The PDK used here is IHP SG13G2 with a modified .lib file: the timing, capacitance and power values were changed, while the .lef, .gds and wire RC files are unchanged. All results below are for the modified .lib, and differ from what the original PDK gives.

<file path="src/rtl/step_counter_pkg.sv">
// Shared types and constants for the step counter and its serial BCD converter.
//   conv_state_t : converter FSM states
//   ADD3_THRESH  : digit value at or above which shift-add-3 adds ADD3_INC
//   clog2        : ceiling log2, used to size the converter shift counter
package step_counter_pkg;

    typedef enum logic [1:0] {
        IDLE  = 2'd0,
        SHIFT = 2'd1,
        DONE  = 2'd2
    } conv_state_t;

    localparam logic [3:0] ADD3_THRESH = 4'd5;
    localparam logic [3:0] ADD3_INC    = 4'd3;

    function automatic int clog2(input int value);
        int r;
        int v;
        r = 0;
        v = value - 1;
        while (v > 0) begin
            r = r + 1;
            v = v >> 1;
        end
        return r;
    endfunction

endpackage

</file>
<file path="src/rtl/bcd_serial_conv.sv">
// Serial binary-to-packed-BCD converter (shift-add-3, one bit per clock).
//   clk, rst_n : clock, synchronous active-low reset
//   start      : request; accepted only in IDLE (start is ignored while busy=1)
//   bin        : binary value captured on the accepting edge
//   busy       : converter not in IDLE
//   bcd        : registered result, digit 0 in [3:0]; updated on the DONE edge
//   done       : high during the DONE cycle, i.e. bcd is written on the next edge
// Handshake: the requester holds start until it sees busy; a conversion
// started at edge S writes bcd at edge S+WIDTH+1.
module bcd_serial_conv
    import step_counter_pkg::*;
#(
    parameter int WIDTH  = 8,
    parameter int DIGITS = 3
) (
    input  logic                  clk,
    input  logic                  rst_n,
    input  logic                  start,
    input  logic [WIDTH-1:0]      bin,
    output logic                  busy,
    output logic [4*DIGITS-1:0]   bcd,
    output logic                  done
);

    localparam int BW = 4 * DIGITS;
    localparam int CW = (clog2(WIDTH) < 1) ? 1 : clog2(WIDTH);

    conv_state_t       state_q, state_d;
    logic [WIDTH-1:0]  bin_q, bin_d;
    logic [BW-1:0]     scr_q, scr_d;
    logic [CW-1:0]     cnt_q, cnt_d;
    logic [BW-1:0]     bcd_q, bcd_d;
    logic [BW-1:0]     adj;

    always_comb begin
        state_d = state_q;
        bin_d   = bin_q;
        scr_d   = scr_q;
        cnt_d   = cnt_q;
        bcd_d   = bcd_q;

        // Add-3 correction so that the following left shift carries
        // correctly from one decimal digit into the next.
        adj = scr_q;
        for (int g = 0; g < DIGITS; g++) begin
            if (scr_q[4*g +: 4] >= ADD3_THRESH) begin
                adj[4*g +: 4] = scr_q[4*g +: 4] + ADD3_INC;
            end
        end

        case (state_q)
            IDLE: begin
                if (start) begin
                    bin_d   = bin;
                    scr_d   = '0;
                    cnt_d   = '0;
                    state_d = SHIFT;
                end
            end
            SHIFT: begin
                // Top bit of adj is always zero for in-range inputs; it is dropped.
                scr_d = BW'({adj, bin_q[WIDTH-1]});
                bin_d = bin_q << 1;
                cnt_d = cnt_q + 1'b1;
                if (cnt_q == CW'(WIDTH - 1)) begin
                    state_d = DONE;
                end
            end
            DONE: begin
                bcd_d   = scr_q;
                state_d = IDLE;
            end
            default: state_d = IDLE;
        endcase
    end

    always_ff @(posedge clk) begin
        if (!rst_n) begin
            state_q <= IDLE;
            bin_q   <= '0;
            scr_q   <= '0;
            cnt_q   <= '0;
            bcd_q   <= '0;
        end else begin
            state_q <= state_d;
            bin_q   <= bin_d;
            scr_q   <= scr_d;
            cnt_q   <= cnt_d;
            bcd_q   <= bcd_d;
        end
    end

    assign busy = (state_q != IDLE);
    assign done = (state_q == DONE);
    assign bcd  = bcd_q;

endmodule

</file>
<file path="src/rtl/step_counter_bcd.sv">
// Up/down modulo-MODULUS step counter driven by push-button press edges,
// with parallel load, wrap/saturate bounds and a serial BCD readout.
//   clk, rst_n : clock, synchronous active-low reset
//   step_in    : raw active-low button level (asynchronous)
//   load_n     : synchronous load, active-low, wins over counting
//   up, en     : direction and count enable
//   d          : load value (clamped to MODULUS-1)
//   q, tc      : count and one-cycle wrap pulse
//   at_limit   : q sits at the bound in the current direction
//   bcd        : packed BCD of q; bcd_valid says it matches the current q
module step_counter_bcd
    import step_counter_pkg::*;
#(
    parameter int WIDTH    = 8,
    parameter int MODULUS  = 200,
    parameter int DIGITS   = 3,
    parameter int SATURATE = 0
) (
    input  logic                  clk,
    input  logic                  rst_n,
    input  logic                  step_in,
    input  logic                  load_n,
    input  logic                  up,
    input  logic                  en,
    input  logic [WIDTH-1:0]      d,
    output logic [WIDTH-1:0]      q,
    output logic                  tc,
    output logic                  at_limit,
    output logic [4*DIGITS-1:0]   bcd,
    output logic                  bcd_valid
);

    if (MODULUS < 2 || longint'(MODULUS) > (longint'(1) << WIDTH)) begin : g_bad_modulus
        $error("step_counter_bcd: MODULUS out of range for WIDTH");
    end
    if ((10 ** DIGITS) < MODULUS) begin : g_bad_digits
        $error("step_counter_bcd: DIGITS too small to display MODULUS-1");
    end

    localparam logic [WIDTH-1:0] MAXV = WIDTH'(MODULUS - 1);

    logic              s1_q, s1_d, s2_q, s2_d, s3_q, s3_d;
    logic [WIDTH-1:0]  q_q, q_d;
    logic              tc_q, tc_d;
    logic              pending_q, pending_d;
    logic              bcd_valid_q, bcd_valid_d;
    logic              step_evt;
    logic              q_changed;
    logic              conv_start;
    logic              conv_busy;
    logic              conv_done;

    // Synchronised level went from released (1) to pressed (0).
    assign step_evt = s3_q & ~s2_q;

    always_comb begin
        s1_d = step_in;
        s2_d = s1_q;
        s3_d = s2_q;
        q_d  = q_q;
        tc_d = 1'b0;

        if (!load_n) begin
            q_d = (d > MAXV) ? MAXV : d;
        end else if (en && step_evt) begin
            if (up) begin
                if (q_q != MAXV) begin
                    q_d = q_q + 1'b1;
                end else if (SATURATE == 0) begin
                    q_d  = '0;
                    tc_d = 1'b1;
                end
            end else begin
                if (q_q != '0) begin
                    q_d = q_q - 1'b1;
                end else if (SATURATE == 0) begin
                    q_d  = MAXV;
                    tc_d = 1'b1;
                end
            end
        end

        q_changed  = (q_d != q_q);
        conv_start = pending_q & ~conv_busy;

        // A change on the same edge as a start keeps pending set, so the
        // conversion just launched (with the old q) is followed by another.
        pending_d = pending_q;
        if (q_changed) begin
            pending_d = 1'b1;
        end else if (conv_start) begin
            pending_d = 1'b0;
        end

        bcd_valid_d = bcd_valid_q;
        if (q_changed) begin
            bcd_valid_d = 1'b0;
        end else if (conv_done) begin
            bcd_valid_d = ~pending_q;
        end
    end

    always_ff @(posedge clk) begin
        if (!rst_n) begin
            s1_q        <= 1'b1;
            s2_q        <= 1'b1;
            s3_q        <= 1'b1;
            q_q         <= '0;
            tc_q        <= 1'b0;
            pending_q   <= 1'b0;
            bcd_valid_q <= 1'b1;
        end else begin
            s1_q        <= s1_d;
            s2_q        <= s2_d;
            s3_q        <= s3_d;
            q_q         <= q_d;
            tc_q        <= tc_d;
            pending_q   <= pending_d;
            bcd_valid_q <= bcd_valid_d;
        end
    end

    bcd_serial_conv #(
        .WIDTH  (WIDTH),
        .DIGITS (DIGITS)
    ) u_conv (
        .clk   (clk),
        .rst_n (rst_n),
        .start (conv_start),
        .bin   (q_q),
        .busy  (conv_busy),
        .bcd   (bcd),
        .done  (conv_done)
    );

    assign q         = q_q;
    assign tc        = tc_q;
    assign at_limit  = up ? (q_q == MAXV) : (q_q == '0);
    assign bcd_valid = bcd_valid_q;

endmodule

</file>
<file path="config.mk">
export PLATFORM = ihp-sg13g2
export DESIGN_NAME = step_counter_bcd
export DESIGN_NICKNAME = d
export VERILOG_FILES = /design/src/rtl/step_counter_pkg.sv /design/src/rtl/bcd_serial_conv.sv /design/src/rtl/step_counter_bcd.sv
export SDC_FILE = /design/constraint.sdc
export NUM_CORES = 1
export LEC_CHECK = 0
export ABC_AREA = 0
export ABC_CLOCK_PERIOD_IN_PS = 1050
export BUFFER_PORTS_ARGS = -buffer_cell sg13g2_buf_2
export CORE_AREA = 24 24 137 195
export CTS_BUF_LIST = sg13g2_buf_16
export DETAILED_ROUTE_END_ITERATION = 16
export DIE_AREA = 0 0 161 219
export GPL_ROUTABILITY_DRIVEN = 0
export GPL_TIMING_DRIVEN = 0
export LIB_FILES = /design/modified/sg13g2_stdcell_typ_1p20V_25C.lib
export SYNTH_ARGS = -nofsm -noshare
export SYNTH_HDL_FRONTEND = slang
export SYNTH_HIERARCHICAL = 1
export SYNTH_SLANG_ARGS = --single-unit
export TNS_END_PERCENT = 50
</file>
<file path="constraint.sdc">
create_clock -name clk -period 1.05 [get_ports clk]
set_input_delay 0.21 -clock clk [delete_from_list [all_inputs] [get_ports clk]]
set_output_delay 0.21 -clock clk [all_outputs]
set_load 0.05 [all_outputs]
</file>
<file path="ihp-sg13g2_excerpts/config.mk">
# From ihp-sg13g2/config.mk (excerpt)
# A value set with ?= is a default, which the design's own settings replace.
export DONT_USE_CELLS += \
sg13g2_lgcp_1 \
sg13g2_sighold \
sg13g2_slgcp_1 \
sg13g2_dfrbp_2
export IO_PLACER_V ?= Metal2
export IO_PLACER_H ?= Metal3
export MIN_ROUTING_LAYER    ?= Metal2
export MAX_ROUTING_LAYER    ?= Metal5
</file>
<file path="ihp-sg13g2_excerpts/tech.lef">
# From ihp-sg13g2/lef/sg13g2_tech.lef (excerpt)
LAYER Metal2
  TYPE ROUTING ;
  DIRECTION VERTICAL ;
  PITCH 0.48 ;
  WIDTH 0.20 ;
END Metal2
LAYER Metal3
  TYPE ROUTING ;
  DIRECTION HORIZONTAL ;
  PITCH 0.42 ;
  WIDTH 0.20 ;
END Metal3
LAYER Metal4
  TYPE ROUTING ;
  DIRECTION VERTICAL ;
  PITCH 0.48 ;
  WIDTH 0.20 ;
END Metal4
LAYER Metal5
  TYPE ROUTING ;
  DIRECTION HORIZONTAL ;
  PITCH 0.42 ;
  WIDTH 0.20 ;
END Metal5
# From ihp-sg13g2/lef/sg13g2_stdcell.lef (excerpt)
SITE CoreSite
  CLASS CORE ;
  SIZE 0.48 BY 3.78 ;
END CoreSite
</file>
<file path="ihp-sg13g2_excerpts/setRC.tcl">
# From ihp-sg13g2/setRC.tcl (excerpt)
# Resistance in kohm and capacitance in pF, per um of wire. Final timing uses extracted values instead.
set_layer_rc -layer Metal2 -resistance 2.53519E-03 -capacitance 1.69121E-04
set_layer_rc -layer Metal3 -resistance 1.54329E-03 -capacitance 1.82832E-04
set_layer_rc -layer Metal4 -resistance 6.31424E-04 -capacitance 1.66454E-04
set_layer_rc -layer Metal5 -resistance 6.84051E-04 -capacitance 8.57431E-05
set_wire_rc -signal -resistance 2.07259E-03 -capacitance 1.73072E-04
set_wire_rc -clock -resistance 2.48603E-03 -capacitance 1.44812E-04
</file>
<file path="ihp-sg13g2_excerpts/modified/cells.lib">
/* modified .lib: these are not the original PDK's values */
/* Excerpt of the modified library that the flow read. Cells: for some kinds of gate, the type with
   the most total area after synthesis (run 1). It also covers part of the worst setup path after
   synthesis (run 1). Delay tables are given for some arcs of that path, cut to the rows and columns
   near its slews and loads. The other tables are samples, cut to their first index points. Other
   cells, attributes and tables are omitted. */
/* /design/modified/sg13g2_stdcell_typ_1p20V_25C.lib (modified) */
library (sg13g2_stdcell_typ_1p20V_25C) {
  delay_model : table_lookup;
  capacitive_load_unit (1,pf);
  leakage_power_unit : "1pW";
  time_unit : "1ns";
  voltage_unit : "1V";
  nom_voltage : 1.2;
  power_lut_template (POWER_7x7ds1) {
    variable_1 : input_transition_time;
    variable_2 : total_output_net_capacitance;
  }
  lu_table_template (TIMING_DELAY_7x7ds1) {
    variable_1 : input_net_transition;
    variable_2 : total_output_net_capacitance;
  }
  power_lut_template (passive_POWER_7x1ds1) {
    variable_1 : input_transition_time;
  }
  cell (sg13g2_a21oi_1) {
    area : 9.072;
    cell_leakage_power : 98.4502;
    pin (Y) {
      direction : "output";
      function : "!((A1*A2)+B1)";
      max_capacitance : 0.3;
      timing () {
        related_pin : "A1";
        timing_sense : negative_unate;
        timing_type : combinational;
        cell_rise (TIMING_DELAY_7x7ds1) {
          index_1 ("0.0186, 0.0966, 0.174");
          index_2 ("0.001, 0.0234, 0.039");
          values ( \
            "0.022986, 0.0875645, 0.131681", \
            "0.0355974, 0.103469, 0.147793", \
            "0.0425009, 0.116841, 0.161729" \
          );
        }
      }
      internal_power () {
        related_pin : "B1";
        rise_power (POWER_7x7ds1) {
          index_1 ("0.0186, 0.0966, 0.174");
          index_2 ("0.001, 0.0234");
          values ( \
            "0.00167563, 0.00200996", \
            "0.00163122, 0.00182401", \
            "0.00174628, 0.00176681" \
          );
        }
      }
    }
    pin (A1) {
      direction : "input";
      capacitance : 0.00400851;
    }
    pin (A2) {
      direction : "input";
      capacitance : 0.00405582;
    }
    pin (B1) {
      direction : "input";
      capacitance : 0.00382813;
    }
  }
  cell (sg13g2_and2_1) {
    area : 9.072;
    cell_leakage_power : 99.0792;
    pin (X) {
      direction : "output";
      function : "(A*B)";
      max_capacitance : 0.3;
    }
    pin (A) {
      direction : "input";
      capacitance : 0.00312735;
    }
    pin (B) {
      direction : "input";
      capacitance : 0.00311943;
    }
  }
  cell (sg13g2_and3_1) {
    area : 12.7008;
    pin (X) {
      direction : "output";
      function : "(A*B*C)";
      max_capacitance : 0.3;
      timing () {
        related_pin : "B";
        timing_sense : positive_unate;
        timing_type : combinational;
        cell_rise (TIMING_DELAY_7x7ds1) {
          index_1 ("0.0186, 0.0966");
          index_2 ("0.001, 0.0234");
          values ( \
            "0.0644181, 0.113472", \
            "0.0843577, 0.13388" \
          );
        }
      }
    }
    pin (A) {
      direction : "input";
      capacitance : 0.00311894;
    }
    pin (B) {
      direction : "input";
      capacitance : 0.00309272;
    }
    pin (C) {
      direction : "input";
      capacitance : 0.00310265;
    }
  }
  cell (sg13g2_buf_4) {
    area : 14.5152;
    pin (X) {
      direction : "output";
      function : "A";
      max_capacitance : 1.2;
      timing () {
        related_pin : "A";
        timing_sense : positive_unate;
        timing_type : combinational;
        cell_rise (TIMING_DELAY_7x7ds1) {
          index_1 ("0.0966, 0.174, 0.3294");
          index_2 ("0.001, 0.0936, 0.156");
          values ( \
            "0.103557, 0.174206, 0.214495", \
            "0.130703, 0.203627, 0.243761", \
            "0.171135, 0.248995, 0.288114" \
          );
        }
      }
    }
    pin (A) {
      direction : "input";
      capacitance : 0.00484982;
    }
  }
  cell (sg13g2_buf_8) {
    area : 23.5872;
    cell_leakage_power : 581.86;
    pin (X) {
      direction : "output";
      function : "A";
      max_capacitance : 2.4;
    }
    pin (A) {
      direction : "input";
      capacitance : 0.0112212;
    }
  }
  cell (sg13g2_dfrbpq_1) {
    area : 48.9888;
    cell_leakage_power : 367.572;
    pin (Q) {
      direction : "output";
      function : "IQ";
      max_capacitance : 0.3;
      timing () {
        related_pin : "CLK";
        timing_sense : non_unate;
        timing_type : rising_edge;
        cell_rise (TIMING_DELAY_7x7ds1) {
          index_1 ("0.0186, 0.0966");
          index_2 ("0.0234, 0.039, 0.0648, 0.108");
          values ( \
            "0.152874, 0.182762, 0.232352, 0.314836", \
            "0.179194, 0.209162, 0.258506, 0.341044" \
          );
        }
      }
    }
    pin (CLK) {
      direction : "input";
      capacitance : 0.00376676;
      internal_power () {
        rise_power (passive_POWER_7x1ds1) {
          index_1 ("0.0186, 0.0966, 0.174");
          values ( \
            "0.00729089, 0.00703593, 0.00705335" \
          );
        }
      }
    }
    pin (D) {
      direction : "input";
      capacitance : 0.00193068;
    }
    pin (RESET_B) {
      direction : "input";
      capacitance : 0.00691786;
    }
    ff (IQ,IQN) {
      clear : "RESET_B'";
      clocked_on : "CLK";
      next_state : "D";
    }
  }
  cell (sg13g2_inv_1) {
    area : 5.4432;
    cell_leakage_power : 86.9444;
    pin (Y) {
      direction : "output";
      function : "!(A)";
      max_capacitance : 0.3;
      timing () {
        related_pin : "A";
        timing_sense : negative_unate;
        timing_type : combinational;
        cell_rise (TIMING_DELAY_7x7ds1) {
          index_1 ("0.0186, 0.0966, 0.174");
          index_2 ("0.001, 0.0234, 0.039");
          values ( \
            "0.0158348, 0.0653706, 0.0986655", \
            "0.0306717, 0.0980818, 0.132703", \
            "0.0380837, 0.123993, 0.162652" \
          );
        }
      }
    }
    pin (A) {
      direction : "input";
      capacitance : 0.00344094;
    }
  }
  cell (sg13g2_mux2_1) {
    area : 18.144;
    cell_leakage_power : 241.412;
    pin (X) {
      direction : "output";
      function : "(!S*A0)+(S*A1)";
      max_capacitance : 0.3;
      timing () {
        related_pin : "A0";
        timing_sense : positive_unate;
        timing_type : combinational;
        cell_rise (TIMING_DELAY_7x7ds1) {
          index_1 ("0.0186, 0.0966");
          index_2 ("0.001, 0.0234");
          values ( \
            "0.0427694, 0.0810001", \
            "0.0619949, 0.100406" \
          );
        }
      }
    }
    pin (A0) {
      direction : "input";
      capacitance : 0.00358691;
    }
    pin (A1) {
      direction : "input";
      capacitance : 0.00372115;
    }
    pin (S) {
      direction : "input";
      capacitance : 0.0065149;
    }
  }
  cell (sg13g2_nand2_1) {
    area : 7.2576;
    cell_leakage_power : 61.7467;
    pin (Y) {
      direction : "output";
      function : "!(A*B)";
      max_capacitance : 0.3;
      timing () {
        related_pin : "A";
        timing_sense : negative_unate;
        timing_type : combinational;
        cell_rise (TIMING_DELAY_7x7ds1) {
          index_1 ("0.0186, 0.0966");
          index_2 ("0.001, 0.0234, 0.039");
          values ( \
            "0.0168113, 0.0642766, 0.096271", \
            "0.0323421, 0.0958396, 0.128975" \
          );
        }
      }
    }
    pin (A) {
      direction : "input";
      capacitance : 0.00317452;
    }
    pin (B) {
      direction : "input";
      capacitance : 0.00327593;
    }
  }
  cell (sg13g2_nor2_1) {
    area : 7.2576;
    cell_leakage_power : 60.5342;
    pin (Y) {
      direction : "output";
      function : "!(A+B)";
      max_capacitance : 0.3;
      timing () {
        related_pin : "B";
        timing_sense : negative_unate;
        timing_type : combinational;
        cell_rise (TIMING_DELAY_7x7ds1) {
          index_1 ("0.0186, 0.0966");
          index_2 ("0.039, 0.0648, 0.108");
          values ( \
            "0.165105, 0.259957, 0.41884", \
            "0.187764, 0.282981, 0.442132" \
          );
        }
        cell_fall (TIMING_DELAY_7x7ds1) {
          index_1 ("0.0186, 0.0966");
          index_2 ("0.001, 0.0234");
          values ( \
            "0.0140408, 0.047194", \
            "0.0276458, 0.0766598" \
          );
        }
      }
    }
    pin (A) {
      direction : "input";
      capacitance : 0.00301027;
    }
    pin (B) {
      direction : "input";
      capacitance : 0.00288987;
    }
  }
  cell (sg13g2_o21ai_1) {
    area : 9.072;
    cell_leakage_power : 122.841;
    pin (Y) {
      direction : "output";
      function : "!((A1+A2)*B1)";
      max_capacitance : 0.3;
      timing () {
        related_pin : "A1";
        timing_sense : negative_unate;
        timing_type : combinational;
        cell_rise (TIMING_DELAY_7x7ds1) {
          index_1 ("0.0186, 0.0966");
          index_2 ("0.001, 0.0234");
          values ( \
            "0.0541416, 0.181138", \
            "0.0772321, 0.207386" \
          );
        }
      }
      internal_power () {
        related_pin : "B1";
        rise_power (POWER_7x7ds1) {
          index_1 ("0.0186, 0.0966");
          index_2 ("0.001, 0.0234");
          values ( \
            "0.00110473, 0.00143974", \
            "0.00100468, 0.00128577" \
          );
        }
      }
    }
    pin (A1) {
      direction : "input";
      capacitance : 0.00354013;
    }
    pin (A2) {
      direction : "input";
      capacitance : 0.00350763;
    }
    pin (B1) {
      direction : "input";
      capacitance : 0.00337011;
    }
  }
  cell (sg13g2_or2_1) {
    area : 9.072;
    cell_leakage_power : 95.3628;
    pin (X) {
      direction : "output";
      function : "(A+B)";
      max_capacitance : 0.3;
      timing () {
        related_pin : "A";
        timing_sense : positive_unate;
        timing_type : combinational;
        cell_rise (TIMING_DELAY_7x7ds1) {
          index_1 ("0.0186, 0.0966");
          index_2 ("0.001, 0.0234, 0.039");
          values ( \
            "0.0366384, 0.0795216, 0.107753", \
            "0.0607948, 0.104018, 0.132284" \
          );
        }
      }
    }
    pin (A) {
      direction : "input";
      capacitance : 0.0025675;
    }
    pin (B) {
      direction : "input";
      capacitance : 0.002389;
    }
  }
  cell (sg13g2_tiehi) {
    area : 7.2576;
    cell_leakage_power : 63.8727;
    pin (L_HI) {
      direction : "output";
      function : "1";
    }
  }
  cell (sg13g2_xnor2_1) {
    area : 14.5152;
    cell_leakage_power : 169.447;
    pin (Y) {
      direction : "output";
      function : "!(A^B)";
      max_capacitance : 0.3;
      timing () {
        related_pin : "A";
        timing_sense : non_unate;
        timing_type : combinational;
        cell_rise (TIMING_DELAY_7x7ds1) {
          index_1 ("0.0186, 0.0966");
          index_2 ("0.001, 0.0234");
          values ( \
            "0.0348135, 0.119306", \
            "0.0524402, 0.139893" \
          );
        }
      }
    }
    pin (A) {
      direction : "input";
      capacitance : 0.00742076;
    }
    pin (B) {
      direction : "input";
      capacitance : 0.00671657;
    }
  }
}
</file>
(results with the modified .lib)
# Use of the excerpt's cells after synthesis (run 1)
[synth_cells_by_type]
columns = ["lib_cell", "count", "total_area_um2"]
rows = [
  ["dfrbpq_1", 51, 2498.4],
  ["o21ai_1", 42, 381.0],
  ["a21oi_1", 41, 372.0],
  ["nand2_1", 39, 283.0],
  ["mux2_1", 15, 272.2],
  ["nor2_1", 33, 239.5],
  ["and2_1", 20, 181.4],
  ["buf_8", 5, 117.9],
  ["buf_4", 8, 116.1],
  ["inv_1", 16, 87.1],
  ["xnor2_1", 6, 87.1],
  ["and3_1", 4, 50.8],
  ["or2_1", 5, 45.4],
  ["tiehi", 2, 14.5],
  ["types not in the excerpt (20)", 76, 830.8],
  ["total", 363, 5577.2],
]

# Cell delays on the worst setup path before layout (run 1)
# No wires, ideal clock.
[synth_path_start]
path_type = "reg-to-output"
launch_clk_at_ns = 0.0000
[synth_arcs]
columns = ["lib_cell", "arc", "edge_in_out", "input_transition_ns", "fanout", "load_cap_pF", "arc_delay_ns", "out_arrival_ns"]
rows = [
  ["dfrbpq_1", "CLK -> Q", "rise -> rise", 0.0000, 4, 0.0617, 0.2201, 0.2201],
  ["buf_4", "A -> X", "rise -> rise", 0.1770, 10, 0.0386, 0.1612, 0.3813],
  ["and3_1", "C -> X", "rise -> rise", 0.0557, 2, 0.0066, 0.0882, 0.4694],
  ["and3_1", "B -> X", "rise -> rise", 0.0329, 2, 0.0069, 0.0810, 0.5504],
  ["nor2_1", "B -> Y", "rise -> fall", 0.0326, 5, 0.0170, 0.0422, 0.5927],
  ["nor2_1", "B -> Y", "fall -> rise", 0.0473, 1, 0.0500, 0.2139, 0.8066],
]
[synth_capture]
t_arrival_ns = 0.8066
t_required_ns = 0.8400
slack_ns = 0.0334

(results with the modified .lib)
==> flow_summary.html, run 1 <==
<table>
<tr><th>Metric</th><th>Value</th></tr>
<tr><th colspan="2">Outcome</th></tr>
<tr><td>Status</td><td>completed</td></tr>
<tr><th colspan="2">STA</th></tr>
<tr><td>Skew final</td><td>0.00270 ns</td></tr>
<tr><td>Count of final setup violators</td><td>0</td></tr>
<tr><td>Final critical-path share of the clock period</td><td>94.2%</td></tr>
<tr><td>Final-report max-slew violation count</td><td>0</td></tr>
<tr><td>Achievable frequency</td><td>1010 MHz</td></tr>
<tr><td>Min Clock Period, post-route</td><td>0.989 ns</td></tr>
<tr><td>Worst Max-Slew Pin Slew</td><td>0.222 ns</td></tr>
<tr><td>Worst relative slew slack</td><td>91.1%</td></tr>
<tr><td>Setup repair after global routing missed its margin</td><td>no</td></tr>
<tr><td>Max-fanout violation count</td><td>0</td></tr>
<tr><td>Final setup slack of the worst path</td><td>0.0608 ns</td></tr>
<tr><td>Total count of hold-check failures in the final report</td><td>0</td></tr>
<tr><td>Hold Worst Slack</td><td>0.173 ns</td></tr>
<tr><th colspan="2">Logic synthesis</th></tr>
<tr><td>Synthesized area divided by synthesized cell count</td><td>15.4 µm²</td></tr>
<tr><td>Synth Cell Area</td><td>~0.0056 mm²</td></tr>
<tr><td>YS warnings</td><td>4</td></tr>
<tr><td>Number of instances in the synthesized netlist</td><td>363</td></tr>
<tr><td>Main area contributors after synthesis</td><td>sg13g2_dfrbpq_1 (45%), sg13g2_o21ai_1 (6.8%), sg13g2_a21oi_1 (6.7%), sg13g2_nand2_1 (5.1%), sg13g2_mux2_1 (4.9%)</td></tr>
<tr><td>Share of the synthesized area in the top cell type</td><td>44.8%</td></tr>
<tr><td>Cell type contributing the most total cell area after synthesis</td><td>sg13g2_dfrbpq_1</td></tr>
<tr><td>Number of storage elements in the synthesis netlist</td><td>51</td></tr>
<tr><td>Most frequently used flop master after synthesis</td><td>sg13g2_dfrbpq_1</td></tr>
<tr><td>Sequential fraction of the synthesis area</td><td>44.8%</td></tr>
<tr><td>Number of distinct library cell variants in the gate-level netlist after synthesis</td><td>34</td></tr>
<tr><th colspan="2">Power</th></tr>
<tr><td>Clock Power Share</td><td>about two fifths</td></tr>
<tr><td>P per Cell Area</td><td>between 500 and 600 mW/mm²</td></tr>
<tr><td>Sequential cell fraction of total power</td><td>46.1%</td></tr>
<tr><td>Cell internal pwr</td><td>2.88 mW</td></tr>
<tr><td>Comb pwr share</td><td>12.7%</td></tr>
<tr><td>Sum of internal, switching and leakage power</td><td>4.01 mW</td></tr>
<tr><td>Leakage</td><td>approximately 830 nW</td></tr>
<tr><td>Net Sw Power</td><td>1.13 mW</td></tr>
<tr><td>Worst vdd rail ir drop</td><td>about 8300 µV</td></tr>
<tr><td>Switching share of power</td><td>28.1%</td></tr>
<tr><th colspan="2">Cells and area</th></tr>
<tr><td>Total number of nets in the final design</td><td>495</td></tr>
<tr><td>Cell Count, Final, Fillers Out</td><td>about 480</td></tr>
<tr><td>Layout area overhead</td><td>25.4%</td></tr>
<tr><td>Filler instances</td><td>1183</td></tr>
<tr><td>Post-Route Utilization</td><td>37.3%</td></tr>
<tr><td>Most common library cell in the layout ignoring fill and taps</td><td>sg13g2_tiehi</td></tr>
<tr><td>Most frequent cells in the layout</td><td>sg13g2_tiehi (51), sg13g2_dfrbpq_1 (47), sg13g2_o21ai_1 (42)</td></tr>
<tr><td>Share of layout cells above drive strength 1</td><td>about 18%</td></tr>
<tr><td>Number of inserted diodes</td><td>0</td></tr>
<tr><th colspan="2">Place</th></tr>
<tr><td>Final HPWL DP</td><td>between 9000 and 10000 µm</td></tr>
<tr><td>Cell count after placement</td><td>468</td></tr>
<tr><td>I/O Buffers</td><td>36</td></tr>
<tr><td>Pre-CTS setup slack</td><td>-0.189 ns</td></tr>
<tr><th colspan="2">Die</th></tr>
<tr><td>Area of the core</td><td>0.0188 mm²</td></tr>
<tr><td>Die ar.</td><td>0.0353 mm²</td></tr>
<tr><td>Number of core rows</td><td>between 40 and 50</td></tr>
<tr><td>Starting utilization of the core area</td><td>between 20 and 30%</td></tr>
<tr><td>Number of tap instances</td><td>0</td></tr>
<tr><td>Height of the die</td><td>between 200 and 250 µm</td></tr>
<tr><td>Die width</td><td>161 µm</td></tr>
<tr><td>IO Pins</td><td>37</td></tr>
<tr><th colspan="2">Clocking</th></tr>
<tr><td>Number of levels the H-tree was split into</td><td>3</td></tr>
<tr><td>Total number of clock tree sinks</td><td>between 50 and 60</td></tr>
<tr><td>Clock tree from TritonCTS</td><td>built</td></tr>
<tr><td>Number of buffers created by CTS</td><td>9</td></tr>
<tr><td>CTS Root Cell</td><td>sg13g2_buf_16</td></tr>
<tr><td>Hold-fix buffers at CTS</td><td>0</td></tr>
<tr><td>Clock Path Buffers</td><td>2</td></tr>
<tr><td>Clock slew at reported path FFs</td><td>0.02 ns</td></tr>
<tr><td>Worst skew pair latency</td><td>0.16 ns</td></tr>
<tr><th colspan="2">Global routing</th></tr>
<tr><td>Global route total overflow</td><td>0</td></tr>
<tr><td>All-Layer GR Usage</td><td>4.47%</td></tr>
<tr><td>Largest net degree at the start of global routing</td><td>9</td></tr>
<tr><td>Wire length of the first global-routing pass</td><td>17900 µm</td></tr>
<tr><td>Number of global-route vias before repair</td><td>2718</td></tr>
<tr><td>Initial antenna violation count</td><td>0</td></tr>
<tr><th colspan="2">Flow run</th></tr>
<tr><td>Number of max-cap violations</td><td>0</td></tr>
<tr><th colspan="2">Setup path</th></tr>
<tr><td>Required arrival time at the worst endpoint</td><td>1.12 ns</td></tr>
<tr><td>Endpoint type of the worst setup path</td><td>flip-flop</td></tr>
<tr><td>Worst setup path class</td><td>flip-flop to flip-flop</td></tr>
<tr><td>Worst Setup Start Kind</td><td>flip-flop</td></tr>
<tr><td>Maximum fanout along the worst path</td><td>8</td></tr>
<tr><td>Arrival time worst endpoint</td><td>1.06 ns</td></tr>
<tr><th colspan="2">Route</th></tr>
<tr><td>Via count</td><td>2843</td></tr>
<tr><td>Number of iterations in the first detailed-routing pass</td><td>4</td></tr>
<tr><td>Antenna-violating nets left</td><td>0</td></tr>
<tr><td>Number of DRC markers after the initial detailed-route iteration</td><td>around 220</td></tr>
<tr><td>Per-cell routed wire length</td><td>24.1 µm</td></tr>
<tr><td>Detailed-route DRC error count</td><td>0</td></tr>
<tr><td>Via-per-instance ratio</td><td>5.87</td></tr>
<tr><td>Routed Wire Length</td><td>11700 µm</td></tr>
<tr><th colspan="2">Min path</th></tr>
<tr><td>Worst min-delay path category</td><td>primary input to flip-flop</td></tr>
</table>
-- through the flow --
stage / cell area [µm²] / TNS, ns
after global routing: 6990 / 0
after global placement: 6260 / 0
after CTS: 6940 / 0
after detailed placement: 6400 / -2.55
after floorplan: 5930 / 0
final: 6990 / 0
-- sequential cells by signal, summed over array words and instances (netlist names), 2 cells and up --
name	cells
q	8
u_conv/bcd	12
u_conv/bin_q	8
u_conv/cnt_q	3
u_conv/scr_q	12
u_conv/state_q	2
-- cell usage after synthesis, types with 3 or more instances --
| library cell | number |
|---|---|
| sg13g2_nor3_1 | 14 |
| sg13g2_and3_1 | 4 |
| sg13g2_a22oi_1 | 6 |
| sg13g2_xnor2_1 | 6 |
| sg13g2_nor4_1 | 3 |
| sg13g2_nand2b_1 | 12 |
| sg13g2_nor2b_1 | 4 |
| sg13g2_nand4_1 | 4 |
| sg13g2_buf_4 | 8 |
| sg13g2_nor2_1 | 33 |
| sg13g2_a221oi_1 | 8 |
| sg13g2_nand3_1 | 6 |
| sg13g2_a21oi_1 | 41 |
| sg13g2_a21o_1 | 4 |
| sg13g2_and2_1 | 20 |
| sg13g2_buf_8 | 5 |
| sg13g2_or2_1 | 5 |
| sg13g2_nand2_1 | 39 |
| sg13g2_mux2_1 | 15 |
| sg13g2_o21ai_1 | 42 |
| sg13g2_inv_1 | 16 |
| sg13g2_dfrbpq_1 | 51 |
-- metal layers --
layer | wire (µm) | part of all wire [%] | global-route usage (%) | up-vias
Metal4 | 693 | 5.9 | 0.280 | 0
Metal5 | 0 | 0 | 0 | -
Metal2 | 6290 | 54 | 12.1 | 1245
Metal1 | - | - | - | 1500
Metal3 | 4680 | 40 | 6.25 | 98
-- layout make-up --
| type | instances | area, µm² | area share [%] |
|---|---|---|---|
| Buffer | 14 | 220 | 3.14 |
| Sequential cell | 51 | 2510 | 35.8 |
| Inverter | 16 | 88.9 | 1.27 |
| Tie cell | 51 | 370 | 5.29 |
| Clock buffer | 9 | 408 | 5.84 |
| Clock inverter | 5 | 27.2 | 0.389 |
| Timing Repair Buffer | 60 | 615 | 8.79 |
| Multi-Input combinational cell | 278 | 2760 | 39.5 |
-- worst max-delay path, cell delays in order (launching register included) --
cell and delay [ns]:
sg13g2_dfrbpq_1 0.13, sg13g2_buf_8 0.07, sg13g2_buf_2 0.11, sg13g2_nand2b_2 0.04
sg13g2_buf_4 0.09, sg13g2_buf_8 0.08, sg13g2_buf_4 0.10, sg13g2_inv_1 0.05
sg13g2_nor2_1 0.02, sg13g2_a21oi_1 0.04, sg13g2_nand4_1 0.09, sg13g2_o21ai_1 0.08
-- path summary, 6_finish.rpt --
check	startpoint	to	slack [ns]	cells after the start
worst max-delay path	u_conv/state_q[1]	bcd_valid	0.06	11
worst min-delay path	step_in	s1_q	0.17	2
worst max register to register	u_conv/state_q[1]	bcd_valid	0.06	11
worst min register to register	s1_q	s2_q	0.19	1
-- cell families (layout without fill, tap and decap cells) --
kind of cell | count (synthesis) | in the layout | share of synthesized area (%)
xor gates and xnor gates | 8 | 8 | 2.08
and+or+nand+nor | 153 | 153 | 23.9
muxes | 15 | 15 | 4.88
buffers and inverters | 32 | 104 | 6.18
AOI/OAI and AO/OA | 102 | 102 | 17.9
DFF | 51 | 51 | 44.8
other | 2 | 51 | 0.260
-- power by group through the flow --
stage,Clock (mW),Sequential [mW],Combinational (mW)
after floorplan,0,1.88,0.295
after global placement,0,1.86,0.441
after detailed placement,0,1.85,0.475
after CTS,1.70,1.84,0.496
after global routing,1.77,1.86,0.559
final,1.65,1.85,0.508
-- repair_timing --
action / 4_1_cts / 5_1_grt
pin swaps: 3 / 4
resized for setup: 24 / 12
endpoints found under the setup margin: 21 / 19
gates cloned: 0 / 0
setup buffers: 2 / 2
hold endpoints to repair: 0 / 0
No activity file was read; power rests on OpenSTA's default activity.
==> run 2: changes to the inputs <==
--- a/config.mk
+++ b/config.mk
@@ -15,6 +15,7 @@
 export GPL_ROUTABILITY_DRIVEN = 0
 export GPL_TIMING_DRIVEN = 0
 export LIB_FILES = /design/modified/sg13g2_stdcell_typ_1p20V_25C.lib
+export MAX_ROUTING_LAYER = Metal4
 export SYNTH_ARGS = -nofsm -noshare
 export SYNTH_HDL_FRONTEND = slang
 export SYNTH_HIERARCHICAL = 1
==> constraint.sdc (replaced) <==
create_clock -name clk -period 1.05 [get_ports clk]
set_input_delay 0.21 -clock clk [delete_from_list [all_inputs] [get_ports clk]]
set_output_delay 0.21 -clock clk [all_outputs]
set_load 0.005 [all_outputs]
(results with the modified .lib)
==> run 2 against run 1 <==
Critical path depth shrank 4. First-iteration DRC count is 32% lower. Sequential share of layout area grew 0.18 points. Sequential cell count is the same. Hold slack hardly changed. Non-clock buffer count is the same. Cell area fell by 0.57%. Highest routed layer unchanged.
==> flow_summary.html, run 2 (synthesis gave the netlist of run 1 again) <==
<table>
<tr><th>Metric</th><th>Value</th></tr>
<tr><th colspan="2">Setup path</th></tr>
<tr><td>Max incr delay on CP</td><td>0.14 ns (about the same)</td></tr>
<tr><td>Slowest stage cell on the critical path</td><td>sg13g2_dfrbpq_2</td></tr>
<tr><td>Cell-by-cell trace of the critical path</td><td>buf_8 -&gt; buf_8 -&gt; nor3_2 -&gt; and2_2 -&gt; a21oi_2 -&gt; nor2_2 -&gt; buf_2</td></tr>
<tr><td>Most used cell along the critical path</td><td>sg13g2_buf_8</td></tr>
<tr><td>Critical path buffers and inverters</td><td>3 (-3)</td></tr>
<tr><td>Maximum fanout along the worst path</td><td>8 (unchanged)</td></tr>
<tr><td>Endpoint type of the worst setup path</td><td>output pin</td></tr>
<tr><td>Worst setup path class</td><td>flip-flop to output pin</td></tr>
<tr><td>Reg-to-reg setup timing slack</td><td>0.06 ns (about the same)</td></tr>
<tr><td>Worst Setup Start Kind</td><td>flip-flop</td></tr>
<tr><td>Required arrival time at the worst endpoint</td><td>0.84 ns (-0.28 ns)</td></tr>
<tr><td>Cell family with most CP delay</td><td>simple AND/OR/NAND/NOR gates</td></tr>
<tr><td>Arrival time worst endpoint</td><td>0.78 ns (-0.28 ns)</td></tr>
<tr><th colspan="2">Route</th></tr>
<tr><td>Per-cell routed wire length</td><td>24.0 µm (-0.39%)</td></tr>
<tr><td>Via count</td><td>2863 (+0.70%)</td></tr>
<tr><td>Via-per-instance ratio</td><td>5.92 (+0.70%)</td></tr>
<tr><td>Routed Wire Length</td><td>11600 µm (-0.39%)</td></tr>
<tr><td>Detailed-route DRC error count</td><td>0 (unchanged)</td></tr>
<tr><td>Number of iterations in the first detailed-routing pass</td><td>4 (unchanged)</td></tr>
<tr><td>Number of DRC markers after the initial detailed-route iteration</td><td>148 (-32%)</td></tr>
<tr><td>Antenna-violating nets left</td><td>0 (unchanged)</td></tr>
<tr><th colspan="2">Die</th></tr>
<tr><td>IO Pins</td><td>37 (unchanged)</td></tr>
<tr><td>Number of tap instances</td><td>0 (unchanged)</td></tr>
<tr><td>Number of core rows</td><td>44 (unchanged)</td></tr>
<tr><td>Height of the die</td><td>219 µm (unchanged)</td></tr>
<tr><td>Starting utilization of the core area</td><td>29.7% (unchanged)</td></tr>
<tr><td>Die ar.</td><td>0.0353 mm² (unchanged)</td></tr>
<tr><td>Area of the core</td><td>0.0188 mm² (unchanged)</td></tr>
<tr><td>Die width</td><td>161 µm (unchanged)</td></tr>
<tr><th colspan="2">Power</th></tr>
<tr><td>P per Cell Area</td><td>569 mW/mm² (-0.72%)</td></tr>
<tr><td>Worst vdd rail ir drop</td><td>8310 µV (+0.11%)</td></tr>
<tr><td>Leakage</td><td>832 nW (+0.33%)</td></tr>
<tr><th colspan="2">Global routing</th></tr>
<tr><td>Global route total overflow</td><td>0 (unchanged)</td></tr>
<tr><td>Number of global-route vias before repair</td><td>2733 (+0.55%)</td></tr>
<tr><td>Initial antenna violation count</td><td>0 (unchanged)</td></tr>
<tr><td>Largest net degree at the start of global routing</td><td>9 (unchanged)</td></tr>
<tr><td>All-Layer GR Usage</td><td>6.17% (+1.7 points)</td></tr>
<tr><td>Wire length of the first global-routing pass</td><td>17800 µm (-0.32%)</td></tr>
<tr><th colspan="2">Clocking</th></tr>
<tr><td>Number of levels the H-tree was split into</td><td>3 (unchanged)</td></tr>
<tr><td>Clock slew at reported path FFs</td><td>0.02 ns (about the same)</td></tr>
<tr><td>Clock Path Buffers</td><td>2 (unchanged)</td></tr>
<tr><td>Clock tree from TritonCTS</td><td>built</td></tr>
<tr><td>Number of buffers created by CTS</td><td>9 (unchanged)</td></tr>
<tr><td>Total number of clock tree sinks</td><td>51 (unchanged)</td></tr>
<tr><td>CTS Root Cell</td><td>sg13g2_buf_16</td></tr>
<tr><td>Worst skew pair latency</td><td>0.16 ns (about the same)</td></tr>
<tr><th colspan="2">STA</th></tr>
<tr><td>Max-fanout violation count</td><td>0 (unchanged)</td></tr>
<tr><td>Worst relative slew slack</td><td>91.2% (+0.092 points)</td></tr>
<tr><td>Hold Worst Slack</td><td>0.172 ns (-0.0000820 ns)</td></tr>
<tr><td>Achievable frequency</td><td>1010 MHz (-0.45%)</td></tr>
<tr><td>Final critical-path share of the clock period</td><td>94.6% (+0.43 points)</td></tr>
<tr><td>Skew final</td><td>0.00255 ns (-0.000150 ns)</td></tr>
<tr><td>Min Clock Period, post-route</td><td>0.994 ns (+0.00447 ns)</td></tr>
<tr><td>Total count of hold-check failures in the final report</td><td>0 (unchanged)</td></tr>
<tr><td>Final-layout setup total negative slack</td><td>0 ns (unchanged)</td></tr>
<tr><td>Worst Max-Slew Pin Slew</td><td>0.220 ns (-0.00230 ns)</td></tr>
<tr><td>Count of final setup violators</td><td>0 (unchanged)</td></tr>
<tr><td>Final setup slack of the worst path</td><td>0.0563 ns (-0.00447 ns)</td></tr>
<tr><td>Final-report max-slew violation count</td><td>0 (unchanged)</td></tr>
<tr><th colspan="2">Place</th></tr>
<tr><td>Pre-CTS setup slack</td><td>-0.189 ns (unchanged)</td></tr>
<tr><td>Final HPWL DP</td><td>9220 µm (unchanged)</td></tr>
<tr><td>DP Area</td><td>0.00640 mm² (unchanged)</td></tr>
<tr><td>I/O Buffers</td><td>36 (unchanged)</td></tr>
<tr><th colspan="2">Flow run</th></tr>
<tr><td>Number of max-cap violations</td><td>0 (unchanged)</td></tr>
<tr><th colspan="2">Cells and area</th></tr>
<tr><td>Most common library cell in the layout ignoring fill and taps</td><td>sg13g2_tiehi</td></tr>
<tr><td>Total number of nets in the final design</td><td>495 (unchanged)</td></tr>
<tr><td>Number of inserted diodes</td><td>0 (unchanged)</td></tr>
<tr><td>Finished Cell Area</td><td>0.00695 mm² (-0.57%)</td></tr>
<tr><td>Most frequent cells in the layout</td><td>sg13g2_tiehi (51), sg13g2_dfrbpq_1 (48), sg13g2_buf_2 (42), sg13g2_o21ai_1 (42), sg13g2_a21oi_1 (40)</td></tr>
<tr><td>Filler instances</td><td>1184 (+0.085%)</td></tr>
<tr><td>Share of layout cells above drive strength 1</td><td>18.2% (-0.21 points)</td></tr>
<tr><td>Layout area overhead</td><td>24.7%</td></tr>
<tr><th colspan="2">Outcome</th></tr>
<tr><td>Status</td><td>completed</td></tr>
<tr><th colspan="2">Min path</th></tr>
<tr><td>Worst min-delay path category</td><td>primary input to flip-flop</td></tr>
</table>
[run 2: cell types whose count changed in the layout (fill, tap and decap cells not counted)]
cell             change
sg13g2_buf_1         -1
sg13g2_buf_16        -1
sg13g2_buf_2         +2
sg13g2_dfrbpq_1      +1
sg13g2_dfrbpq_2      -1
sg13g2_nor2_1        +1
sg13g2_nor2_2        -1
[run 2: layer usage]
metal	part of all wire, %	global-route usage, %	wire [µm]	vias up
Metal1	-	-	-	1500
Metal2	51	12.0	5960	1246
Metal3	40	6.25	4690	117
Metal4	8.3	0.280	963	0
Metal5	0	-	0	-
[run 2: cell type report]
class                   instances  area [µm²]  share of cell area [%]
inverters                      16        88.9                    1.28
multi-input cells             278        2760                    39.6
flip-flops and latches         51        2500                    36.0
plain buffers                  15         243                    3.50
clock inverters                 5        27.2                   0.391
repair buffers                 59         557                    8.01
tie cells                      51         370                    5.32
clock buffers                   9         408                    5.87
[run 2: worst reg2reg max path, delay by kind of cell, from the launching register on]
| kind | cells | stage delay (ns) |
|---|---|---|
| buffers and inverters | 6 | 0.50 |
| DFF | 1 | 0.13 |
| and+or+nand+nor | 3 | 0.15 |
| AOI/OAI and AO/OA | 2 | 0.12 |
[run 2: per-stage QoR]
stage	total power, mW	instances	utilization (%)
detailed placement	2.29	468	34.1
CTS	3.99	482	36.8
global placement	2.26	448	33.4
finish	3.96	484	37.1
floorplan	2.13	412	-
global route	4.13	484	37.1
[run 2: where the power goes]
part	total (mW)	internal (mW)	switching, mW
sequential	1.84	1.79	0.0506
clock	1.66	0.933	0.721
combinational	0.459	0.148	0.311
[run 2: path summary, 6_finish.rpt]
kind	start	end	cells after the start
min reg2reg	s1_q	s2_q	1
min	step_in	s1_q	2
max reg2reg	u_conv/state_q[1]	bcd_valid	11
max	q[0]	at_limit	7
[run 2: timing repair]
action / 4_1_cts / 5_1_grt
setup endpoints to repair: 21 / 19
pin swaps: 0 / 2
hold buffers: 0 / 0
setup buffers: 0 / 3
resized for setup: 20 / 9
==> run 3: changes to the inputs <==
--- a/config.mk
+++ b/config.mk
@@ -8,14 +8,18 @@
 export ABC_AREA = 0
 export ABC_CLOCK_PERIOD_IN_PS = 1050
 export BUFFER_PORTS_ARGS = -buffer_cell sg13g2_buf_2
+export CAP_MARGIN = 0
+export CELL_PAD_IN_SITES_DETAIL_PLACEMENT = 0
+export CELL_PAD_IN_SITES_GLOBAL_PLACEMENT = 1
 export CORE_AREA = 24 24 137 195
-export CTS_BUF_LIST = sg13g2_buf_16
+export CTS_BUF_LIST = sg13g2_buf_4 sg13g2_buf_8
 export DETAILED_ROUTE_END_ITERATION = 16
 export DIE_AREA = 0 0 161 219
 export GPL_ROUTABILITY_DRIVEN = 0
 export GPL_TIMING_DRIVEN = 0
 export LIB_FILES = /design/modified/sg13g2_stdcell_typ_1p20V_25C.lib
 export MAX_ROUTING_LAYER = Metal4
+export PLACE_DENSITY_LB_ADDON = 0.1
 export SYNTH_ARGS = -nofsm -noshare
 export SYNTH_HDL_FRONTEND = slang
 export SYNTH_HIERARCHICAL = 1
(results with the modified .lib)
==> run 3 against run 2 <==
Clock power down 35%. Fmax shrank 2.1%. Clock skew about the same. Count of clock-buffer cells in the layout stayed put. Combinational power increased by 5.0%. Sequential power barely moved. Via count fell by 1.3%. Wire length increased by 8.4%. Sequential cell count unchanged. First-iteration DRC count is 17% higher. Critical path type unchanged. Largest cell class unchanged.
==> flow_summary.html, run 3 (synthesis gave the netlist of run 1 again) <==
<table>
<tr><th>Metric</th><th>Value</th></tr>
<tr><th colspan="2">Outcome</th></tr>
<tr><td>Status</td><td>completed</td></tr>
<tr><th colspan="2">STA</th></tr>
<tr><td>Achievable frequency</td><td>986 MHz (-2.1%)</td></tr>
<tr><td>Final-layout setup total negative slack</td><td>0 ns (unchanged)</td></tr>
<tr><td>Worst Max-Slew Pin Slew</td><td>0.281 ns (+0.0614 ns)</td></tr>
<tr><td>Min Clock Period, post-route</td><td>1.01 ns (+0.0209 ns)</td></tr>
<tr><td>Max-fanout violation count</td><td>0 (unchanged)</td></tr>
<tr><td>Total count of hold-check failures in the final report</td><td>0 (unchanged)</td></tr>
<tr><td>Final critical-path share of the clock period</td><td>96.6% (+2.0 points)</td></tr>
<tr><td>Worst relative slew slack</td><td>88.8% (-2.4 points)</td></tr>
<tr><td>Count of final setup violators</td><td>0 (unchanged)</td></tr>
<tr><td>Final-report max-slew violation count</td><td>0 (unchanged)</td></tr>
<tr><td>Hold Worst Slack</td><td>0.161 ns (-0.0116 ns)</td></tr>
<tr><td>Skew final</td><td>0.00244 ns (-0.000114 ns)</td></tr>
<tr><td>Setup repair after global routing missed its margin</td><td>yes</td></tr>
<tr><td>Final setup slack of the worst path</td><td>0.0354 ns (-0.0209 ns)</td></tr>
<tr><th colspan="2">Setup path</th></tr>
<tr><td>Endpoint type of the worst setup path</td><td>output pin</td></tr>
<tr><td>Reg-to-reg setup timing slack</td><td>0.06 ns (about the same)</td></tr>
<tr><td>Worst Setup Start Kind</td><td>flip-flop</td></tr>
<tr><td>Reg-to-reg critical path endpoint</td><td>bcd_valid</td></tr>
<tr><td>Arrival time worst endpoint</td><td>0.80 ns (+0.02 ns)</td></tr>
<tr><td>Worst setup path class</td><td>flip-flop to output pin</td></tr>
<tr><td>Required arrival time at the worst endpoint</td><td>0.84 ns (about the same)</td></tr>
<tr><td>Reg-to-reg startpoint</td><td>q[0]</td></tr>
<tr><td>Maximum fanout along the worst path</td><td>8 (unchanged)</td></tr>
<tr><td>Count of cells along the worst register-to-register path</td><td>7 (-4)</td></tr>
<tr><th colspan="2">Die</th></tr>
<tr><td>Number of core rows</td><td>44 (unchanged)</td></tr>
<tr><td>Starting utilization of the core area</td><td>29.7% (unchanged)</td></tr>
<tr><td>Number of tap instances</td><td>0 (unchanged)</td></tr>
<tr><td>IO Pins</td><td>37 (unchanged)</td></tr>
<tr><td>Height of the die</td><td>219 µm (unchanged)</td></tr>
<tr><td>Area of the core</td><td>0.0188 mm² (unchanged)</td></tr>
<tr><td>Die width</td><td>161 µm (unchanged)</td></tr>
<tr><td>Die ar.</td><td>0.0353 mm² (unchanged)</td></tr>
<tr><th colspan="2">Min path</th></tr>
<tr><td>Worst min-delay path category</td><td>primary input to flip-flop</td></tr>
<tr><td>Startpoint of the worst hold path</td><td>step_in</td></tr>
<tr><td>Capture endpoint of the worst hold path</td><td>s1_q</td></tr>
<tr><td>Min-Delay Path Depth</td><td>2 (unchanged)</td></tr>
<tr><th colspan="2">Clocking</th></tr>
<tr><td>CTS Root Cell</td><td>sg13g2_buf_8</td></tr>
<tr><td>Hold-fix buffers at CTS</td><td>0 (unchanged)</td></tr>
<tr><td>Number of levels the H-tree was split into</td><td>3 (unchanged)</td></tr>
<tr><td>Clock tree from TritonCTS</td><td>built</td></tr>
<tr><td>Clock slew at reported path FFs</td><td>0.03 ns (about the same)</td></tr>
<tr><td>Clock Path Buffers</td><td>2 (unchanged)</td></tr>
<tr><td>Worst skew pair latency</td><td>0.18 ns (+0.02 ns)</td></tr>
<tr><td>Total number of clock tree sinks</td><td>51 (unchanged)</td></tr>
<tr><td>Number of buffers created by CTS</td><td>9 (unchanged)</td></tr>
<tr><th colspan="2">Cells and area</th></tr>
<tr><td>Most common library cell in the layout ignoring fill and taps</td><td>sg13g2_tiehi</td></tr>
<tr><td>Share of layout cells above drive strength 1</td><td>18.9% (+0.67 points)</td></tr>
<tr><td>Layout area overhead</td><td>22.0%</td></tr>
<tr><td>Finished Cell Area</td><td>0.00680 mm² (-2.2%)</td></tr>
<tr><td>Number of inserted diodes</td><td>0 (unchanged)</td></tr>
<tr><td>Most frequent cells in the layout</td><td>sg13g2_tiehi (51), sg13g2_dfrbpq_1 (49), sg13g2_buf_2 (46)</td></tr>
<tr><td>Total number of nets in the final design</td><td>499 (+0.81%)</td></tr>
<tr><th colspan="2">Power</th></tr>
<tr><td>Sequential cell fraction of total power</td><td>54.1% (+7.5 points)</td></tr>
<tr><td>Leakage</td><td>826 nW (-0.67%)</td></tr>
<tr><td>Cell internal pwr</td><td>2.42 mW (-16%)</td></tr>
<tr><td>Switching share of power</td><td>28.7% (+1.3 points)</td></tr>
<tr><td>Net Sw Power</td><td>0.974 mW (-10%)</td></tr>
<tr><td>Clock Power Share</td><td>31.7% (-10 points)</td></tr>
<tr><td>P per Cell Area</td><td>500 mW/mm² (-12%)</td></tr>
<tr><td>Worst vdd rail ir drop</td><td>4280 µV (-48%)</td></tr>
<tr><td>Comb pwr share</td><td>14.2% (+2.6 points)</td></tr>
<tr><th colspan="2">Flow run</th></tr>
<tr><td>Number of max-cap violations</td><td>0 (unchanged)</td></tr>
<tr><th colspan="2">Place</th></tr>
<tr><td>Final HPWL DP</td><td>9910 µm (+7.5%)</td></tr>
<tr><td>I/O Buffers</td><td>36 (unchanged)</td></tr>
<tr><td>Pre-CTS setup slack</td><td>-0.310 ns (-0.121 ns)</td></tr>
<tr><td>DP Area</td><td>0.00640 mm² (unchanged)</td></tr>
<tr><th colspan="2">Route</th></tr>
<tr><td>Metal2 routed wirelength after detailed routing</td><td>7610 µm (+28%)</td></tr>
<tr><td>Via-per-instance ratio</td><td>5.79 (-2.1%)</td></tr>
<tr><td>Detailed-route DRC error count</td><td>0 (unchanged)</td></tr>
<tr><td>Via count</td><td>2827 (-1.3%)</td></tr>
<tr><td>Metal4 wirelength from detailed routing</td><td>269 µm (-72%)</td></tr>
<tr><td>Number of iterations in the first detailed-routing pass</td><td>4 (unchanged)</td></tr>
<tr><td>Top metal layer carrying routed signals</td><td>Metal4</td></tr>
<tr><td>Number of DRC markers after the initial detailed-route iteration</td><td>173 (+17%)</td></tr>
<tr><td>Antenna-violating nets left</td><td>0 (unchanged)</td></tr>
<tr><td>Routed Wire Length</td><td>12600 µm (+8.4%)</td></tr>
<tr><td>Wire length on Metal3</td><td>4720 µm (+0.58%)</td></tr>
<tr><td>Per-cell routed wire length</td><td>25.8 µm (+7.5%)</td></tr>
<tr><th colspan="2">Global routing</th></tr>
<tr><td>Initial antenna violation count</td><td>0 (unchanged)</td></tr>
<tr><td>Number of global-route vias before repair</td><td>2847 (+4.2%)</td></tr>
<tr><td>Largest net degree at the start of global routing</td><td>9 (unchanged)</td></tr>
<tr><td>Wire length of the first global-routing pass</td><td>19300 µm (+8.2%)</td></tr>
<tr><td>Global route total overflow</td><td>0 (unchanged)</td></tr>
<tr><td>All-Layer GR Usage</td><td>6.86% (+0.68 points)</td></tr>
</table>
## run 3: changes by cell type in the layout (fill, tap and decap cells not counted), sizes merged
cell  previous run  this run
buf             83        87
## run 3: what timing repair did
| action | CTS | global route |
|---|---|---|
| cloned | 0 | 0 |
| setup buffers | 0 | 6 |
| pin swaps | 0 | 2 |
| setup endpoints to repair | 25 | 21 |
| resized for setup | 24 | 8 |
## run 3: final cells by class
class | count | area [µm²]
timing repair buffer | 62 | 579
inverter | 16 | 88.9
tie | 51 | 370
clock inverter | 5 | 27.2
fill | 1251 | 12000
multi-input combinational | 278 | 2760
sequential | 51 | 2500
buffer | 16 | 267
clock buffer | 9 | 212
## run 3: worst max-delay path by stage
stage / from / endpoint / slack, ns / depth (start not counted)
4_1_cts: q[1] / at_limit / -0.02 / 7
3_3_place_gp: load_n / bcd_valid / 0.03 / 5
5_1_grt: q[1] / at_limit / -0.03 / 7
3_5_place_dp: rst_n / u_conv/scr_q[6] / -0.31 / 9
6_report: q[1] / at_limit / 0.04 / 7
2_1_floorplan: up / pending_q / 0.26 / 7
## run 3: metrics by stage
stage / util [%] / power [mW] / std cells
detailed placement: 34.1 / 2.30 / 468
CTS: 35.9 / 3.44 / 482
floorplan: - / 2.13 / 412
finish: 36.3 / 3.40 / 488
global placement: 33.4 / 2.28 / 448
global route: 36.3 / 3.59 / 488
## run 3: power groups by stage
| stage | registers (mW) | logic (mW) | clock network [mW] |
|---|---|---|---|
| 6_report | 1.84 | 0.482 | 1.08 |
| 2_1_floorplan | 1.84 | 0.290 | 0 |
| 5_1_grt | 1.85 | 0.540 | 1.21 |
| 3_3_place_gp | 1.86 | 0.421 | 0 |
| 3_5_place_dp | 1.85 | 0.446 | 0 |
| 4_1_cts | 1.84 | 0.466 | 1.13 |
## run 3: layer usage
metal,vias up,track usage (%)
Metal1,1499,-
Metal2,1271,13.8
Metal3,57,6.67
Metal4,0,0.140
Metal5,-,-
## run 3: critical path, stage by stage, from the launching register on
cell	delay, ns
sg13g2_dfrbpq_2	0.15
sg13g2_buf_8	0.07
sg13g2_buf_8	0.07
sg13g2_and3_1	0.09
sg13g2_and3_2	0.11
sg13g2_nor2_2	0.04
sg13g2_nor2_2	0.03
sg13g2_buf_2	0.07
